File: config.mk
export PLATFORM = ihp-sg13g2
export DESIGN_NAME = otter_hazard_ctrl_flat
export DESIGN_NICKNAME = d
export VERILOG_FILES = /design/src/rtl/otter_hazard_ctrl_if.sv /design/src/rtl/otter_hazard_ctrl.sv /design/src/flat_wrapper.sv
export SDC_FILE = /design/constraint.sdc
export NUM_CORES = 1
export LEC_CHECK = 0
export ABC_AREA = 1
export BUFFER_PORTS_ARGS = -buffer_cell sg13g2_buf_2
export CAP_MARGIN = 20
export CORE_MARGIN = 20
export CORE_UTILIZATION = 55
export CTS_BUF_LIST = sg13g2_buf_4 sg13g2_buf_8 sg13g2_buf_16
export DETAILED_ROUTE_END_ITERATION = 16
export PLACE_DENSITY = 0.8
export SLEW_MARGIN = 10
export SYNTH_ARGS = -nofsm -noshare
export SYNTH_HDL_FRONTEND = slang
export SYNTH_SLANG_ARGS = --single-unit
File: constraint.sdc
create_clock -name CLK -period 3.6 [get_ports CLK]
set_clock_uncertainty 0.15 [all_clocks]
set_input_delay 0.54 -clock CLK [delete_from_list [all_inputs] [get_ports CLK]]
set_output_delay 0.54 -clock CLK [all_outputs]
set_load 0.005 [all_outputs]
File: src/rtl/otter_hazard_ctrl_if.sv
// Signal bundle between the OTTER pipeline datapath and its hazard controller.
// The datapath is the master: it supplies register/stage info and consumes stalls, valids and selects.
interface otter_hazard_ctrl_if #(
   parameter int CNT_W = 32
);
   logic [4:0]       de_rs1;
   logic [4:0]       de_rs2;
   logic             de_rs1_used;
   logic             de_rs2_used;
   logic [4:0]       ex_rd;
   logic             ex_reg_write;
   logic             ex_mem_read;
   logic [4:0]       mem_rd;
   logic             mem_reg_write;
   logic             branch_taken;
   logic             imem_wait;
   logic             dmem_wait;

   logic             stall_pc;
   logic             stall_if;
   logic             stall_de;
   logic             stall_ex;
   logic             stall_mem;
   logic             stall_wb;
   logic             if_de_valid;
   logic             de_ex_valid;
   logic             ex_mem_valid;
   logic             mem_wb_valid;
   logic [1:0]       fwd_a_sel;
   logic [1:0]       fwd_b_sel;
   logic             load_use;
   logic [CNT_W-1:0] stall_cnt;
   logic [CNT_W-1:0] flush_cnt;

   modport master (
      output de_rs1, de_rs2, de_rs1_used, de_rs2_used,
      output ex_rd, ex_reg_write, ex_mem_read,
      output mem_rd, mem_reg_write,
      output branch_taken, imem_wait, dmem_wait,
      input  stall_pc, stall_if, stall_de, stall_ex, stall_mem, stall_wb,
      input  if_de_valid, de_ex_valid, ex_mem_valid, mem_wb_valid,
      input  fwd_a_sel, fwd_b_sel, load_use, stall_cnt, flush_cnt
   );

   modport slave (
      input  de_rs1, de_rs2, de_rs1_used, de_rs2_used,
      input  ex_rd, ex_reg_write, ex_mem_read,
      input  mem_rd, mem_reg_write,
      input  branch_taken, imem_wait, dmem_wait,
      output stall_pc, stall_if, stall_de, stall_ex, stall_mem, stall_wb,
      output if_de_valid, de_ex_valid, ex_mem_valid, mem_wb_valid,
      output fwd_a_sel, fwd_b_sel, load_use, stall_cnt, flush_cnt
   );
endinterface

File: src/rtl/otter_hazard_ctrl.sv
// Stall/flush/forwarding controller for the 5-stage OTTER pipeline.
// Priority each cycle: dmem_wait > taken branch > load-use > imem_wait > normal advance.
module otter_hazard_ctrl #(
   parameter int CNT_W = 32
) (
   input  logic               CLK,
   input  logic               RESET,
   otter_hazard_ctrl_if.slave bus
);
   typedef enum logic [2:0] {
      ACT_NORMAL,
      ACT_IMEM,
      ACT_LOAD_USE,
      ACT_BRANCH,
      ACT_DMEM
   } act_t;

   logic             r_if_de_valid;
   logic             r_de_ex_valid;
   logic             r_ex_mem_valid;
   logic             r_mem_wb_valid;
   logic [1:0]       r_fwd_a_sel;
   logic [1:0]       r_fwd_b_sel;
   logic [CNT_W-1:0] r_stall_cnt;
   logic [CNT_W-1:0] r_flush_cnt;

   logic [1:0][4:0]  w_src;
   logic [1:0]       w_used;
   logic [1:0]       w_match;
   logic [1:0]       w_ex_hit;
   logic [1:0]       w_mem_hit;
   logic [1:0][1:0]  w_fwd_next;
   logic             w_br;
   logic             w_load_use;
   act_t             w_act;

   assign w_src[0]  = bus.de_rs1;
   assign w_src[1]  = bus.de_rs2;
   assign w_used[0] = bus.de_rs1_used;
   assign w_used[1] = bus.de_rs2_used;

   // Per-operand dependence; the EX producer is nearer and therefore wins over MEM.
   genvar gi;
   generate
      for (gi = 0; gi < 2; gi++) begin : g_opnd
         assign w_match[gi]    = w_used[gi] && (w_src[gi] != 5'd0);
         assign w_ex_hit[gi]   = w_match[gi] && (w_src[gi] == bus.ex_rd);
         assign w_mem_hit[gi]  = w_match[gi] && (w_src[gi] == bus.mem_rd);
         assign w_fwd_next[gi] =
            (r_de_ex_valid && bus.ex_reg_write && (bus.ex_rd != 5'd0) && w_ex_hit[gi]) ? 2'd1 :
            (r_ex_mem_valid && bus.mem_reg_write && (bus.mem_rd != 5'd0) && w_mem_hit[gi]) ? 2'd2 :
            2'd0;
      end
   endgenerate

   assign w_br       = bus.branch_taken && r_de_ex_valid;
   assign w_load_use = r_if_de_valid && r_de_ex_valid && bus.ex_mem_read &&
                       (bus.ex_rd != 5'd0) && (|w_ex_hit);

   always_comb begin
      w_act = ACT_NORMAL;
      if (bus.dmem_wait)      w_act = ACT_DMEM;
      else if (w_br)          w_act = ACT_BRANCH;
      else if (w_load_use)    w_act = ACT_LOAD_USE;
      else if (bus.imem_wait) w_act = ACT_IMEM;
   end

   always_comb begin
      bus.stall_pc  = 1'b0;
      bus.stall_if  = 1'b0;
      bus.stall_de  = 1'b0;
      bus.stall_ex  = 1'b0;
      bus.stall_mem = 1'b0;
      bus.stall_wb  = 1'b0;
      if (!RESET) begin
         case (w_act)
            ACT_DMEM: begin
               bus.stall_pc  = 1'b1;
               bus.stall_if  = 1'b1;
               bus.stall_de  = 1'b1;
               bus.stall_ex  = 1'b1;
               bus.stall_mem = 1'b1;
               bus.stall_wb  = 1'b1;
            end
            ACT_LOAD_USE: begin
               bus.stall_pc = 1'b1;
               bus.stall_if = 1'b1;
               bus.stall_de = 1'b1;
            end
            ACT_IMEM: begin
               bus.stall_pc = 1'b1;
               bus.stall_if = 1'b1;
            end
            default: ;
         endcase
      end
   end

   always_ff @(posedge CLK) begin
      if (RESET) begin
         r_if_de_valid  <= 1'b0;
         r_de_ex_valid  <= 1'b0;
         r_ex_mem_valid <= 1'b0;
         r_mem_wb_valid <= 1'b0;
         r_fwd_a_sel    <= 2'd0;
         r_fwd_b_sel    <= 2'd0;
         r_stall_cnt    <= '0;
         r_flush_cnt    <= '0;
      end else begin
         case (w_act)
            ACT_DMEM: begin
               if (r_stall_cnt != '1) r_stall_cnt <= r_stall_cnt + 1'b1;
            end
            ACT_BRANCH: begin
               // The branch itself keeps going into MEM; the two younger slots are squashed.
               r_if_de_valid  <= 1'b0;
               r_de_ex_valid  <= 1'b0;
               r_ex_mem_valid <= 1'b1;
               r_mem_wb_valid <= r_ex_mem_valid;
               r_fwd_a_sel    <= 2'd0;
               r_fwd_b_sel    <= 2'd0;
               if (r_flush_cnt != '1) r_flush_cnt <= r_flush_cnt + 1'b1;
            end
            ACT_LOAD_USE: begin
               r_de_ex_valid  <= 1'b0;
               r_ex_mem_valid <= r_de_ex_valid;
               r_mem_wb_valid <= r_ex_mem_valid;
               r_fwd_a_sel    <= 2'd0;
               r_fwd_b_sel    <= 2'd0;
               if (r_stall_cnt != '1) r_stall_cnt <= r_stall_cnt + 1'b1;
            end
            ACT_IMEM: begin
               r_if_de_valid  <= 1'b0;
               r_de_ex_valid  <= r_if_de_valid;
               r_ex_mem_valid <= r_de_ex_valid;
               r_mem_wb_valid <= r_ex_mem_valid;
               r_fwd_a_sel    <= w_fwd_next[0];
               r_fwd_b_sel    <= w_fwd_next[1];
            end
            default: begin
               r_if_de_valid  <= 1'b1;
               r_de_ex_valid  <= r_if_de_valid;
               r_ex_mem_valid <= r_de_ex_valid;
               r_mem_wb_valid <= r_ex_mem_valid;
               r_fwd_a_sel    <= w_fwd_next[0];
               r_fwd_b_sel    <= w_fwd_next[1];
            end
         endcase
      end
   end

   assign bus.if_de_valid  = r_if_de_valid;
   assign bus.de_ex_valid  = r_de_ex_valid;
   assign bus.ex_mem_valid = r_ex_mem_valid;
   assign bus.mem_wb_valid = r_mem_wb_valid;
   assign bus.fwd_a_sel    = r_fwd_a_sel;
   assign bus.fwd_b_sel    = r_fwd_b_sel;
   assign bus.load_use     = w_load_use;
   assign bus.stall_cnt    = r_stall_cnt;
   assign bus.flush_cnt    = r_flush_cnt;
endmodule

File: src/flat_wrapper.sv
// flat-port wrapper written by rule: the top's interface ports become plain ports
module otter_hazard_ctrl_flat 
#(
   parameter int CNT_W = 32
)
  (CLK, RESET, bus_de_rs1, bus_de_rs2, bus_de_rs1_used, bus_de_rs2_used, bus_ex_rd, bus_ex_reg_write, bus_ex_mem_read, bus_mem_rd, bus_mem_reg_write, bus_branch_taken, bus_imem_wait, bus_dmem_wait, bus_stall_pc, bus_stall_if, bus_stall_de, bus_stall_ex, bus_stall_mem, bus_stall_wb, bus_if_de_valid, bus_de_ex_valid, bus_ex_mem_valid, bus_mem_wb_valid, bus_fwd_a_sel, bus_fwd_b_sel, bus_load_use, bus_stall_cnt, bus_flush_cnt);
  otter_hazard_ctrl_if #(.CNT_W(CNT_W)) bus_i ();
  input  logic CLK;
  input  logic RESET;
  input wire logic [$bits(bus_i.de_rs1)-1:0] bus_de_rs1;
  input wire logic [$bits(bus_i.de_rs2)-1:0] bus_de_rs2;
  input wire logic [$bits(bus_i.de_rs1_used)-1:0] bus_de_rs1_used;
  input wire logic [$bits(bus_i.de_rs2_used)-1:0] bus_de_rs2_used;
  input wire logic [$bits(bus_i.ex_rd)-1:0] bus_ex_rd;
  input wire logic [$bits(bus_i.ex_reg_write)-1:0] bus_ex_reg_write;
  input wire logic [$bits(bus_i.ex_mem_read)-1:0] bus_ex_mem_read;
  input wire logic [$bits(bus_i.mem_rd)-1:0] bus_mem_rd;
  input wire logic [$bits(bus_i.mem_reg_write)-1:0] bus_mem_reg_write;
  input wire logic [$bits(bus_i.branch_taken)-1:0] bus_branch_taken;
  input wire logic [$bits(bus_i.imem_wait)-1:0] bus_imem_wait;
  input wire logic [$bits(bus_i.dmem_wait)-1:0] bus_dmem_wait;
  output wire logic [$bits(bus_i.stall_pc)-1:0] bus_stall_pc;
  output wire logic [$bits(bus_i.stall_if)-1:0] bus_stall_if;
  output wire logic [$bits(bus_i.stall_de)-1:0] bus_stall_de;
  output wire logic [$bits(bus_i.stall_ex)-1:0] bus_stall_ex;
  output wire logic [$bits(bus_i.stall_mem)-1:0] bus_stall_mem;
  output wire logic [$bits(bus_i.stall_wb)-1:0] bus_stall_wb;
  output wire logic [$bits(bus_i.if_de_valid)-1:0] bus_if_de_valid;
  output wire logic [$bits(bus_i.de_ex_valid)-1:0] bus_de_ex_valid;
  output wire logic [$bits(bus_i.ex_mem_valid)-1:0] bus_ex_mem_valid;
  output wire logic [$bits(bus_i.mem_wb_valid)-1:0] bus_mem_wb_valid;
  output wire logic [$bits(bus_i.fwd_a_sel)-1:0] bus_fwd_a_sel;
  output wire logic [$bits(bus_i.fwd_b_sel)-1:0] bus_fwd_b_sel;
  output wire logic [$bits(bus_i.load_use)-1:0] bus_load_use;
  output wire logic [$bits(bus_i.stall_cnt)-1:0] bus_stall_cnt;
  output wire logic [$bits(bus_i.flush_cnt)-1:0] bus_flush_cnt;
  assign bus_i.de_rs1 = bus_de_rs1;
  assign bus_i.de_rs2 = bus_de_rs2;
  assign bus_i.de_rs1_used = bus_de_rs1_used;
  assign bus_i.de_rs2_used = bus_de_rs2_used;
  assign bus_i.ex_rd = bus_ex_rd;
  assign bus_i.ex_reg_write = bus_ex_reg_write;
  assign bus_i.ex_mem_read = bus_ex_mem_read;
  assign bus_i.mem_rd = bus_mem_rd;
  assign bus_i.mem_reg_write = bus_mem_reg_write;
  assign bus_i.branch_taken = bus_branch_taken;
  assign bus_i.imem_wait = bus_imem_wait;
  assign bus_i.dmem_wait = bus_dmem_wait;
  assign bus_stall_pc = bus_i.stall_pc;
  assign bus_stall_if = bus_i.stall_if;
  assign bus_stall_de = bus_i.stall_de;
  assign bus_stall_ex = bus_i.stall_ex;
  assign bus_stall_mem = bus_i.stall_mem;
  assign bus_stall_wb = bus_i.stall_wb;
  assign bus_if_de_valid = bus_i.if_de_valid;
  assign bus_de_ex_valid = bus_i.de_ex_valid;
  assign bus_ex_mem_valid = bus_i.ex_mem_valid;
  assign bus_mem_wb_valid = bus_i.mem_wb_valid;
  assign bus_fwd_a_sel = bus_i.fwd_a_sel;
  assign bus_fwd_b_sel = bus_i.fwd_b_sel;
  assign bus_load_use = bus_i.load_use;
  assign bus_stall_cnt = bus_i.stall_cnt;
  assign bus_flush_cnt = bus_i.flush_cnt;
  otter_hazard_ctrl #(.CNT_W(CNT_W)) u_core (.CLK(CLK), .RESET(RESET), .bus(bus_i));
endmodule
==> results of run 1 <==
==> layout by cell type (no fill, tap or decap) <==
| cell | instances |
|---|---|
| buf_2 | 108 |
| nand2_1 | 86 |
| inv_1 | 80 |
| dfrbpq_1 | 72 |
| tiehi | 72 |
| nor2_1 | 61 |
| a21oi_1 | 44 |
| nand3_1 | 39 |
| buf_1 | 25 |
| nor3_1 | 23 |
| o21ai_1 | 17 |
| buf_16 | 16 |
| xor2_1 | 14 |
| nor2b_1 | 13 |
| nand4_1 | 12 |
| xnor2_1 | 12 |
| nand2_2 | 12 |
| nand2b_1 | 10 |
| nor2_2 | 7 |
| a21oi_2 | 7 |
| nor4_1 | 5 |
| nor3_2 | 5 |
| and2_1 | 3 |
| nor2b_2 | 2 |
| a22oi_1 | 2 |
| a21o_1 | 2 |
| nor4_2 | 1 |
| nand3b_1 | 1 |
| inv_2 | 1 |
| a221oi_1 | 1 |
| buf_4 | 1 |
==> stage by stage <==
| step | setup slack [ns] | util, % | hold WS, ns | instance area [um2] | power, mW |
|---|---|---|---|---|---|
| 3_3_place_gp | 0.9372 | 68.26 | 0.1333 | 9103 | 1.181 |
| 4_1_cts | 0.7622 | 74.14 | 0.1176 | 9887 | 2.147 |
| 6_report | 0.7471 | 74.14 | 0.1280 | 9887 | 2.137 |
| 3_5_place_dp | 0.7750 | 68.26 | 0.1377 | 9103 | 1.184 |
| 2_1_floorplan | 1.291 | - | 0.1259 | 8150 | 1.151 |
| 5_1_grt | 0.4676 | 74.14 | 0.1078 | 9887 | 2.199 |
==> power breakdown <==
group          total (mW)  internal [mW]  switching [mW]
combinational      0.0834         0.0314          0.0518
sequential           1.09           1.09         0.00306
clock               0.963          0.685           0.278
total                2.14           1.80           0.333
==> layout make-up <==
cell class | count | area, um2
multi-input cells | 379 | 3493
tie cells | 72 | 522.5
inverters | 73 | 399.2
clock inverters | 8 | 43.55
flip-flops and latches | 72 | 3527
clock buffers | 17 | 740.3
repair buffers | 133 | 1161
fillers | 630 | 3449
==> registers in the layout (all words and copies together), names as in the netlist <==
| signal | flops |
|---|---|
| u_core.bus.fwd_a_sel | 2 |
| u_core.bus.flush_cnt | 32 |
| u_core.bus.fwd_b_sel | 2 |
| u_core.bus.ex_mem_valid | 1 |
| u_core.bus.de_ex_valid | 1 |
| u_core.bus.stall_cnt | 32 |
| u_core.bus.if_de_valid | 1 |
| u_core.bus.mem_wb_valid | 1 |
==> metal layers <==
metal   share of wire [%]  wire length (um)
Metal3                 41              6572
Metal5                  0                 0
Metal4                2.2               351
Metal2                 57              9072
==> worst paths after layout <==
kind / start / endpoint / slack (ns) / cells after the start
min: RESET / u_core.bus.flush_cnt[31]$_SDFFE_PP0P_ / 0.13 / 2
min reg2reg: u_core.bus.flush_cnt[3]$_SDFFE_PP0P_ / u_core.bus.flush_cnt[3]$_SDFFE_PP0P_ / 0.14 / 2
max: u_core.bus.stall_cnt[1]$_SDFFE_PP0P_ / u_core.bus.stall_cnt[19]$_SDFFE_PP0P_ / 0.75 / 16
max reg2reg: u_core.bus.stall_cnt[1]$_SDFFE_PP0P_ / u_core.bus.stall_cnt[19]$_SDFFE_PP0P_ / 0.75 / 16
==> cells by family after synthesis <==
| family | after synthesis | share of synthesized area, % |
|---|---|---|
| compound gates | 73 | 9.386 |
| xor+xnor | 26 | 4.943 |
| buf+inv | 94 | 7.961 |
| flops | 72 | 46.20 |
| other cells | 1 | 0.09506 |
| simple gates | 280 | 31.42 |
==> worst max-delay path: stages, from the launching register on <==
cell and delay, ns:
dfrbpq_1 0.21, nand2_2 0.09, nor3_2 0.14, nand4_1 0.18, nor3_2 0.11, nand4_1 0.26, nor3_2 0.17, nand4_1 0.28
nor3_2 0.17, nand3_1 0.12, nor2_2 0.09, nand3_1 0.22, buf_1 0.17, buf_1 0.16, nand2_1 0.07, nand2_1 0.06
nor2b_1 0.08
==> impl_metrics.tcl, run 1 <==
set metrics [dict create \
    syn_area_um2 7635 \
    fin_crit_sh_pct 79.25 \
    dp.cells 729 \
    rsz0062_at_grt "false" \
    final-hold-violation-count 0 \
    finalSetupTns_ns 0 \
    chipWidth_um 157.8 \
    outcome "finished with violations" \
    drive_above_1_share_pct 21.22 \
    grt.metal2_usage_pct 23.82 \
    drt_iter0_markers 188 \
    use_metal4_pct 0 \
    hold_path_class "input port to flop" \
    vias_per_cell 5.249 \
    nets 778 \
    synth_common_cells "86 x nand2_1, 72 x dfrbpq_1, 72 x inv_1, 61 x nor2_1, 44 x a21oi_1" \
    fin_crit_ns 2.853 \
    synth.largest_area_cell "dfrbpq_1" \
    firstDrtPassIters 4 \
    netlist_top_cells_area "dfrbpq_1 46%, nand2_1 8.2%, nor2_1 5.8%" \
    antenna_found_initial 0 \
    worstSetupPathType "flop to flop" \
    io_buffers 108 \
    grt_max_degree 17 \
    num_vias 3958 \
    cts_hold_buf 0 \
    stdcell_count 754 \
    syn_inst 546 \
    p_per_area_nw_per_um2 216.2 \
    yosysWarningCount 1 \
    worst_ep_arrival_time_ns 3.05 \
    crit_required_ns 3.79 \
    final_antenna_net_count 0 \
    yosysUniqueCellTypes 31 \
    avgSynthCellArea_um2 13.98 \
    setup-violations-final 0 \
    startpoint_type "flop" \
    grt_pass1_vias 3937 \
    ios 109 \
    grt_pass1_wl_um 25250 \
    critPathCaptureType "flop" \
    grtUsagemetal3_pct 13.31 \
    relSlewSlack_pct 86.91 \
    ir_drop_v 0.002847 \
    max_freq_mhz 350.5 \
    report.final.slew_viol_count 0 \
    grt_overflow 0 \
    violations "fanout limit" \
    gr-usage-all-layers_pct 8.976 \
    cts_buffer_depth 2 \
    worst_pin_slew_ns 0.3283 \
    core_area_um2 13340 \
    numCtsBuffers 17 \
    fp.dieH_um 157.8 \
    post_cts_resize_count 0 \
    wl_um 16000 \
    dieArea_um2 24910 \
    postCtsSetupBuffers 0 \
    p_leak_nw 270.6 \
    drv_fanout 1 \
    taps 0 \
    syn2layout_area_growth_pct 29.49 \
    grt-busiest-layer "Metal2" \
    clk_latency_ns 0.46 \
    dp_hpwl_um 12970 \
    synth_top_area_share_pct 46.20 \
    n_antenna_cell 0 \
    cts_sinks 72 \
    ys_seq_elements 72 \
    maxCapViolations 0 \
    wl_per_cell_um 21.22 \
    ys_seq_area_share_pct 46.20 \
    synth_top_flop_cell "dfrbpq_1" \
    cp_max_fo 8 \
    gp_congestion 0.5365 \
    cts_tree "done" \
    start_util_pct 57.25 \
    yosysMostFrequentCell "nand2_1" \
    drc 0 \
    cts_htree_levels 4 \
    rows 30 \
    path_clk_slew_ns 0.03 \
    clockRootBuffer "buf_4" \
]
(Power assumes the default switching activity.)
==> run 2: changes to the inputs <==
- clock period: 3.6 -> 2.74 ns (I/O delays scaled with it)
==> run 2 against run 1 <==
Against the previous run:
- the flow still finishes with violations (fanout limit)
- clock power up 31%
- first-iteration DRC count down 2.1%
- via count up 2.6%
- global-route usage about the same
- flip-flop and latch count unchanged
- sequential power up 31%
- final area up 3.5%
- critical path type unchanged
- largest power group unchanged
==> impl_metrics.tcl, run 2 (synthesized netlist as in run 1, its figures left out) <==
set metrics [dict create \
    outcome "finished with violations" \
    violations "fanout limit" \
    ir_drop_v 0.003173 \
    gp_congestion 0.5363 \
    gr-usage-all-layers_pct 8.948 \
    drv_fanout 1 \
    cts_buffer_depth 2 \
    start_util_pct 57.25 \
    use_metal4_pct 0.07449 \
    p_leak_nw 253.5 \
    grt_max_degree 17 \
    dpl-instance-area_um2 9105 \
    setup_slack_ns 0.1248 \
    critPathCaptureType "flop" \
    final-hold-violation-count 0 \
    worst_ep_arrival_time_ns 2.81 \
    nets 801 \
    grtUsagemetal3_pct 13.35 \
    hold_end "u_core.bus.if_de_valid$_SDFFE_PP0N_" \
    cts_sinks 72 \
    rrSetupSlack_ns 0.12 \
    maxCapViolations 0 \
    whs_path_depth 4 \
    fin_crit_ns 2.615 \
    cts_tree "done" \
    report.final.slew_viol_count 0 \
    grt_pass1_vias 3953 \
    drive_above_1_share_pct 23.81 \
    n_antenna_cell 0 \
    wl_um 16380 \
    ios 109 \
    rows 30 \
    firstDrtPassIters 4 \
    grt.metal2_usage_pct 23.56 \
    final_common_cell "buf_2" \
    setup-violations-final 0 \
    cts_htree_levels 4 \
    antenna_found_initial 0 \
    relSlewSlack_pct 86.67 \
    num_vias 4059 \
    place_ws_ns 0.009340 \
    syn2layout_area_growth_pct 34.05 \
    grt_overflow 0 \
    wl_per_cell_um 21.08 \
    cp_max_fo 8 \
    hold_path_class "input port to flop" \
    timing.rr.start "u_core.bus.stall_cnt[0]$_SDFFE_PP0P_" \
    final_antenna_net_count 0 \
    grt_pass1_wl_um 24960 \
    crit_required_ns 2.93 \
    r2r_cells 17 \
    rsz0062_at_grt "true" \
    core_area_um2 13340 \
    max_freq_mhz 382.4 \
    clk_latency_ns 0.47 \
    dieArea_um2 24910 \
    startpoint_type "flop" \
    final_cell_mix "112 x buf_2, 80 x inv_1, 78 x nand2_1, 72 x tiehi, 69 x dfrbpq_1" \
    io_buffers 108 \
    drt_iter0_markers 184 \
    chipWidth_um 157.8 \
    utilization_pct 76.75 \
    fp.dieH_um 157.8 \
    final_cell_area_um2 10240 \
    total_power_mw 2.810 \
    worstSetupPathType "flop to flop" \
    grt-busiest-layer "Metal2" \
    dp_hpwl_um 12790 \
    clockRootBuffer "buf_4" \
    numCtsBuffers 17 \
    taps 0 \
    drc 0 \
    min_from "bus_imem_wait" \
    worst_pin_slew_ns 0.3343 \
    path_clk_slew_ns 0.04 \
    r2r-end "u_core.bus.stall_cnt[18]$_SDFFE_PP0P_" \
    p_per_area_nw_per_um2 274.5 \
    fin_crit_sh_pct 95.45 \
    vias_per_cell 5.224 \
]
-- run 2: cell count changes in the layout (fill, tap and decap cells not counted), moves of 4 or more --
cell / before / now
buf_2: 108 / 112
nand2_2: 12 / 20
buf_8: 0 / 4
nand2_1: 86 / 78
buf_1: 25 / 37
-- run 2: power by group --
group	internal [mW]	switching (mW)	total [mW]
Combinational	0.0472	0.0716	0.119
Clock	0.901	0.356	1.26
Sequential	1.43	0.00408	1.43
-- run 2: worst max path at each step --
| stage | endpoint | cells past startpoint | start |
|---|---|---|---|
| 4_1_cts | u_core.bus.stall_cnt[5]$_SDFFE_PP0P_ | 17 | u_core.bus.stall_cnt[2]$_SDFFE_PP0P_ |
| 5_1_grt | u_core.bus.stall_cnt[14]$_SDFFE_PP0P_ | 17 | u_core.bus.stall_cnt[0]$_SDFFE_PP0P_ |
| 3_5_place_dp | u_core.bus.stall_cnt[8]$_SDFFE_PP0P_ | 16 | u_core.bus.stall_cnt[2]$_SDFFE_PP0P_ |
| 2_1_floorplan | u_core.bus.stall_cnt[17]$_SDFFE_PP0P_ | 16 | u_core.bus.stall_cnt[1]$_SDFFE_PP0P_ |
| 3_3_place_gp | u_core.bus.stall_cnt[8]$_SDFFE_PP0P_ | 16 | u_core.bus.stall_cnt[2]$_SDFFE_PP0P_ |
| 6_report | u_core.bus.stall_cnt[18]$_SDFFE_PP0P_ | 17 | u_core.bus.stall_cnt[0]$_SDFFE_PP0P_ |
-- run 2: final cells by class --
type                       count  area [um2]
timing repair buffer         156        1455
inverter                      73       399.2
tie                           72       522.5
multi-input combinational    379        3542
fill                         624        3101
clock inverter                 8       43.55
sequential                    72        3533
clock buffer                  17       740.3
-- run 2: per-stage QoR --
stage / setup TNS [ns] / std cells / hold slack (ns)
after detailed placement: 0 / 729 / 0.1432
after floorplan: 0 / 617 / 0.1259
final: 0 / 777 / 0.02300
after global routing: -1.599 / 777 / 0.02390
after global placement: 0 / 729 / 0.1404
after CTS: 0 / 757 / 0.01441
-- run 2: layer usage --
layer / vias up / routed length (um)
Metal5: - / 0
Metal4: 0 / 331
Metal3: 90 / 6708
Metal2: 1774 / 9341
Metal1: 2195 / -
-- run 2: critical path, cell delays in order, from the launching register on --
cell,delay [ns]
dfrbpq_2,0.20
nand2_2,0.07
nor3_2,0.16
nand4_1,0.22
nor3_2,0.15
nand4_1,0.12
buf_2,0.13
nor3_2,0.12
nand4_1,0.20
nor3_2,0.16
nand3_1,0.12
nor2_2,0.11
nand3_1,0.13
buf_4,0.14
buf_2,0.13
nand2_1,0.06
nand2_1,0.05
a21oi_1,0.07
-- run 2: timing repair --
item                       in CTS  in global routing
pin swaps                       1                 12
setup endpoints to repair      11                 41
resized for setup               0                 34
hold endpoints to repair        1                  0
setup buffers                   2                 20
hold buffers                    1                  0
